### config.mk
export PLATFORM = asap7
export DESIGN_NAME = branch_hazard_sb
export DESIGN_NICKNAME = d
export VERILOG_FILES = /design/src/rtl/branch_hazard_sb.sv
export SDC_FILE = /design/constraint.sdc
export NUM_CORES = 1
export LEC_CHECK = 0
export BUFFER_PORTS_ARGS = -buffer_cell BUFx2_ASAP7_75t_R
export CAP_MARGIN = 20
export CORE_UTILIZATION = 56
export CORNER = BC
export CTS_BUF_LIST = BUFx16f_ASAP7_75t_R
export CTS_CLUSTER_DIAMETER = 25
export DETAILED_ROUTE_END_ITERATION = 8
export GPL_TIMING_DRIVEN = 0
export PLACE_DENSITY = 0.87
export SYNTH_ARGS = -nofsm -noshare
export SYNTH_HDL_FRONTEND = slang
export SYNTH_SLANG_ARGS = --single-unit
### constraint.sdc
# times in ps, capacitances in fF
create_clock -name clk_i -period 211 [get_ports clk_i]
set_input_delay 31.65 -clock clk_i [delete_from_list [all_inputs] [get_ports clk_i]]
set_output_delay 31.65 -clock clk_i [all_outputs]
set_load 1 [all_outputs]
### src/rtl/branch_hazard_sb.sv
// ---------------------------------------------------------------------------
// branch_hazard_sb
//   ID-stage branch/jump hazard unit with a load scoreboard.
//   A branch or jr/jalr in ID that reads a register still being produced by
//   EX, by a load sitting in MEM, or by a load that has left MEM but whose
//   data is not yet forwardable, raises branchbubble_o. That output holds
//   PC/IF-ID and inserts a bubble into ID-EX in the same cycle.
//
//   Loads leaving MEM (mem_adv_i) are tracked for LOAD_LAT-1 cycles in
//   SB_DEPTH entries. If every entry is busy and none retires this cycle,
//   the allocating load raises branchbubble_o and retries on the next cycle.
//   No load is ever dropped.
//
// Parameters
//   RA_W      register address width (r0 is never a hazard)
//   SB_DEPTH  scoreboard entries (1..8)
//   LOAD_LAT  load-to-forwardable latency (1..15); 1 disables tracking
//
// Ports
//   clk_i, rst_i            clock, synchronous active-high reset
//   id_rs_i, id_rt_i        ID source registers
//   id_branch_beq_i/bne_i   two-operand branches (rs, rt)
//   id_bgez/bgtz/blez/bltz  one-operand branches (rs)
//   id_jalr_i               jr/jalr (rs). id_jal_i never stalls.
//   ex_regWr_i, ex_rw_i     EX writeback enable and destination
//   mem_memtoreg_i,mem_rw_i load in MEM and its destination
//   mem_adv_i               MEM advances, so the load leaves MEM
//   branchbubble_o          combinational stall request
//   sb_full_o, sb_count_o   registered scoreboard occupancy
//
// Optional feature (macro BRANCH_HAZARD_STATS_EN)
//   Adds stall_cycles_o and sb_full_cycles_o. Both are saturating 32-bit
//   counters and are cleared by rst_i.
// ---------------------------------------------------------------------------
module branch_hazard_sb #(
    parameter int RA_W     = 5,
    parameter int SB_DEPTH = 2,
    parameter int LOAD_LAT = 3
) (
    input  logic                              clk_i,
    input  logic                              rst_i,
    input  logic [RA_W-1:0]                   id_rs_i,
    input  logic [RA_W-1:0]                   id_rt_i,
    input  logic                              id_branch_beq_i,
    input  logic                              id_branch_bne_i,
    input  logic                              id_bgez_i,
    input  logic                              id_bgtz_i,
    input  logic                              id_blez_i,
    input  logic                              id_bltz_i,
    input  logic                              id_jalr_i,
    input  logic                              id_jal_i,
    input  logic                              ex_regWr_i,
    input  logic [RA_W-1:0]                   ex_rw_i,
    input  logic                              mem_memtoreg_i,
    input  logic [RA_W-1:0]                   mem_rw_i,
    input  logic                              mem_adv_i,
    output logic                              branchbubble_o,
    output logic                              sb_full_o,
    output logic [$clog2(SB_DEPTH+1)-1:0]     sb_count_o
`ifdef BRANCH_HAZARD_STATS_EN
   ,output logic [31:0]                       stall_cycles_o,
    output logic [31:0]                       sb_full_cycles_o
`endif
);

    localparam int       CNT_W    = $clog2(SB_DEPTH+1);
    localparam logic     TRACK    = (LOAD_LAT > 1);
    localparam logic [3:0] LAT_INIT = 4'(LOAD_LAT - 1);

    // jal writes r31 but reads nothing, so it can never stall.
    logic unused_jal;
    assign unused_jal = id_jal_i;

    logic [SB_DEPTH-1:0]           vld_q, vld_d;
    logic [SB_DEPTH-1:0][RA_W-1:0] reg_q, reg_d;
    logic [SB_DEPTH-1:0][3:0]      cnt_q, cnt_d;
    logic [CNT_W-1:0]              count_q, count_d;
    logic                          full_q;

    logic alloc_req, alloc_done, sb_stall;
    logic two_op, one_op, need_rs, need_rt;
    logic sb_hit_rs, sb_hit_rt, hz_rs, hz_rt;

    // ---------------- scoreboard next state ----------------
    always_comb begin
        vld_d      = vld_q;
        reg_d      = reg_q;
        cnt_d      = cnt_q;
        alloc_done = 1'b0;
        count_d    = '0;
        alloc_req  = TRACK && mem_adv_i && mem_memtoreg_i && (mem_rw_i != '0);

        // Age every live entry. An entry at cnt==1 has finished its last
        // cycle, so its slot is free for an allocation on this same edge.
        for (int i = 0; i < SB_DEPTH; i++) begin
            if (vld_q[i]) begin
                cnt_d[i] = cnt_q[i] - 4'd1;
                if (cnt_q[i] == 4'd1) vld_d[i] = 1'b0;
            end
        end

        // The lowest-index free slot (after retirement) takes the load.
        for (int i = 0; i < SB_DEPTH; i++) begin
            if (alloc_req && !vld_d[i] && !alloc_done) begin
                vld_d[i]   = 1'b1;
                reg_d[i]   = mem_rw_i;
                cnt_d[i]   = LAT_INIT;
                alloc_done = 1'b1;
            end
        end

        sb_stall = alloc_req && !alloc_done;

        for (int i = 0; i < SB_DEPTH; i++)
            count_d = count_d + CNT_W'(vld_d[i]);
    end

    // ---------------- hazard detect ----------------
    always_comb begin
        two_op  = id_branch_beq_i | id_branch_bne_i;
        one_op  = id_bgez_i | id_bgtz_i | id_blez_i | id_bltz_i;
        // jalr has priority and reads only rs, even if a branch bit is also set.
        need_rs = id_jalr_i | two_op | one_op;
        need_rt = !id_jalr_i && two_op;

        sb_hit_rs = 1'b0;
        sb_hit_rt = 1'b0;
        for (int i = 0; i < SB_DEPTH; i++) begin
            sb_hit_rs = sb_hit_rs | (vld_q[i] && (reg_q[i] == id_rs_i));
            sb_hit_rt = sb_hit_rt | (vld_q[i] && (reg_q[i] == id_rt_i));
        end

        hz_rs = (id_rs_i != '0) &&
                ((ex_regWr_i && (ex_rw_i == id_rs_i)) ||
                 (mem_memtoreg_i && (mem_rw_i == id_rs_i)) || sb_hit_rs);
        hz_rt = (id_rt_i != '0) &&
                ((ex_regWr_i && (ex_rw_i == id_rt_i)) ||
                 (mem_memtoreg_i && (mem_rw_i == id_rt_i)) || sb_hit_rt);

        // A load that cannot be allocated holds ID until a slot frees up.
        branchbubble_o = (need_rs && hz_rs) || (need_rt && hz_rt) || sb_stall;
    end

    // ---------------- state ----------------
    always_ff @(posedge clk_i) begin
        if (rst_i) begin
            vld_q   <= '0;
            reg_q   <= '0;
            cnt_q   <= '0;
            count_q <= '0;
            full_q  <= 1'b0;
        end else begin
            vld_q   <= vld_d;
            reg_q   <= reg_d;
            cnt_q   <= cnt_d;
            count_q <= count_d;
            full_q  <= &vld_d;
        end
    end

    assign sb_full_o  = full_q;
    assign sb_count_o = count_q;

`ifdef BRANCH_HAZARD_STATS_EN
    logic [31:0] stall_q, sfull_q;

    always_ff @(posedge clk_i) begin
        if (rst_i) begin
            stall_q <= '0;
            sfull_q <= '0;
        end else begin
            if (branchbubble_o && (stall_q != 32'hFFFF_FFFF)) stall_q <= stall_q + 32'd1;
            if (full_q && (sfull_q != 32'hFFFF_FFFF))         sfull_q <= sfull_q + 32'd1;
        end
    end

    assign stall_cycles_o   = stall_q;
    assign sb_full_cycles_o = sfull_q;
`endif

endmodule

==> results_dict.tcl <==
set metrics [dict create \
    final_common_cell "BUFx2" \
    syn_area_um2 23.74 \
    routedLengthm2_um 160 \
    vias 1801 \
    path_cells "XOR2x2 > AND4x1 > AND3x1 > OR4x1 > AO221x1 > BUFx3" \
    layout_setup_ws_ps -8.304 \
    multiInputGateArea_um2 16.20 \
    irDropWorstVdd_mv 7.995 \
    routed-wl-m3_um 267 \
    worst_pin_slew_ps 42.08 \
    synth_cell_types 31 \
    setup_viol_count_final 1 \
    wire_per_inst_um 1.939 \
    ant_nets 0 \
    area_growth_pct 24.39 \
    fillCellCount 204 \
    period_needed_ps 219.3 \
    clockBufferDepth 2 \
    synthCells 169 \
    postCtsHoldBufs 0 \
    core_area_um2 40.24 \
    rsz0062_at_grt "true" \
    fin_util_pct 73.37 \
    layout_common_cells "36 x BUFx2, 26 x XNOR2x2, 20 x DFFHQNx1" \
    ys_seq_elements 22 \
    syn-num-nets 202 \
    arrival_ps 188 \
    clock_skew_ps 2.809 \
    regArea_um2 6.444 \
    start_kind "register" \
    finalWirelength_um 510 \
    diodes 0 \
    rr_worst_depth 6 \
    yosys_warnings 1 \
    required_ps 179 \
    tns_ps -8.304 \
    relSlewSlack_pct 86.85 \
    crit_type "reg2out" \
    die_h_um 8.510 \
    ios 37 \
    final-hold-violation-count 0 \
    min_period_over_period_pct 103.9 \
    power_density_nw_per_um2 17750 \
    grt_pass1_wl_um 821 \
    dr.pass1.iters 3 \
    path_depth 6 \
    cts_buffers 3 \
    cts_root_buf "BUFx16f" \
    h-tree-depth 1 \
    drive_gt1_share_pct 60.37 \
    postSynthAreaPerCell_um2 0.1404 \
    rows 23 \
    drv_slew 0 \
    gp_congestion 0.5173 \
    grt_pass1_vias 1850 \
    start_util_pct 58.98 \
    end_kind "output pin" \
    drt_iter0_markers 43 \
    grt_max_degree 14 \
    route.detailed.drc 0 \
    status "complete, but fails checks" \
    grt-ovfl-total 0 \
    cp_top_family "simple AND/OR/NAND/NOR gates" \
    viasPerCell 6.848 \
    numPortBuffers 33 \
    ys_async_sr_fraction_pct 0 \
    crit_path_max_incr_delay_ps 47 \
    nNetsFinal 251 \
    dp_hpwl_um 401.5 \
    power_leakage_nw 21.79 \
    clk_latency_ps 30 \
    crit_buf_inv 1 \
    violations "negative setup slack" \
    cp_max_fo 4 \
    cp_slowest_cell "DFFHQNx1" \
    hp-class "in2reg" \
    wl_m4_um 42 \
    floorplan.die.width_um 8.510 \
    synth_ff_type "DFFHQNx1" \
    clk_pin_slew_ps 12 \
    track_usage_pct 9.414 \
    maxCapViolCount 0 \
    cts.sinks 22 \
    ys_seq_area_share_pct 27.03 \
    dieArea_um2 72.42 \
    holdPathStages 2 \
    hold-worst-slack_ps 12.19 \
    cts_tree "done" \
    fmax_mhz 4560 \
]
## final cells by class
cell class              instances  share of cell area [%]
well taps                      46                   4.543
inverters                      11                   1.630
plain buffers                   6                   2.173
clock inverters                 1                  0.2469
clock buffers                   3                   3.259
flip-flops and latches         22                   21.83
repair buffers                 44                   11.46
multi-input cells             130                   54.86
## cell families (layout without fill, tap and decap cells)
kind of cell | count (synthesis) | in the layout | share of synthesized area (%)
AOI/OAI and AO/OA | 30 | 30 | 15.66
xor gates and xnor gates | 44 | 44 | 29.73
buffers and inverters | 17 | 65 | 4.730
DFF | 22 | 22 | 27.03
and+or+nand+nor | 56 | 56 | 22.85
## sequential cells by signal, summed over array words and instances, names as in the netlist
register    flops
sb_count_o      2
vld_q           2
reg_q          10
cnt_q           8
## final timing paths
kind / start / to / slack (ps)
worst max-delay path: reg_q[4]$_SDFFE_PP0P_ / branchbubble_o / -8
worst min-delay path: rst_i / vld_q[1]$_SDFF_PP0_ / 12
worst max register to register: vld_q[1]$_SDFF_PP0_ / reg_q[7]$_SDFFE_PP0P_ / 13
worst min register to register: cnt_q[2]$_SDFFE_PP0P_ / cnt_q[2]$_SDFFE_PP0P_ / 60
## through the flow
| step | setup WS, ps | power [mW] | std cells | cell area (um^2) |
|---|---|---|---|---|
| final | -8.304 | 0.5242 | 263 | 29.52 |
| after detailed placement | -1.090 | 0.3228 | 248 | 27.48 |
| after global routing | -10.65 | 0.5344 | 263 | 29.52 |
| after CTS | -7.515 | 0.5190 | 256 | 28.91 |
| after floorplan | 24.13 | 0.2898 | 169 | 23.74 |
| after global placement | 0.07447 | 0.3192 | 248 | 27.48 |
## per-layer routing
layer	global-route usage (%)	up-vias	part of all wire, %
M1	-	689	-
M2	17.95	949	31
M3	20.53	120	52
M4	2.382	43	8.2
M5	4.813	0	7.8
M6	0	0	0
M7	0	-	0
## cells in the mapped netlist, types with 4 or more instances
cell,instances,share of area [%]
XNOR2x2,26,18
DFFHQNx1,22,27
XOR2x2,18,12
OA211x2,14,6.9
NAND2x1,13,4.8
AND3x1,11,4.1
INVx1,11,2.0
AND4x1,7,3.0
OR4x1,5,2.1
AND3x2,4,1.7
AOI21x1,4,2.0
BUFx2,4,1.2
## power by group
part | internal (mW) | switching, mW | leakage [nW]
Combinational | 0.0902 | 0.0545 | 17.1
Clock | 0.132 | 0.0635 | 1.03
Sequential | 0.173 | 0.0105 | 3.68
## repair_timing
item	CTS	global route
cloned	0	0
pin swaps	10	0
setup buffers	4	7
gates resized for setup	3	0
endpoints found under the setup margin	1	1
(Power assumes the default switching activity.)
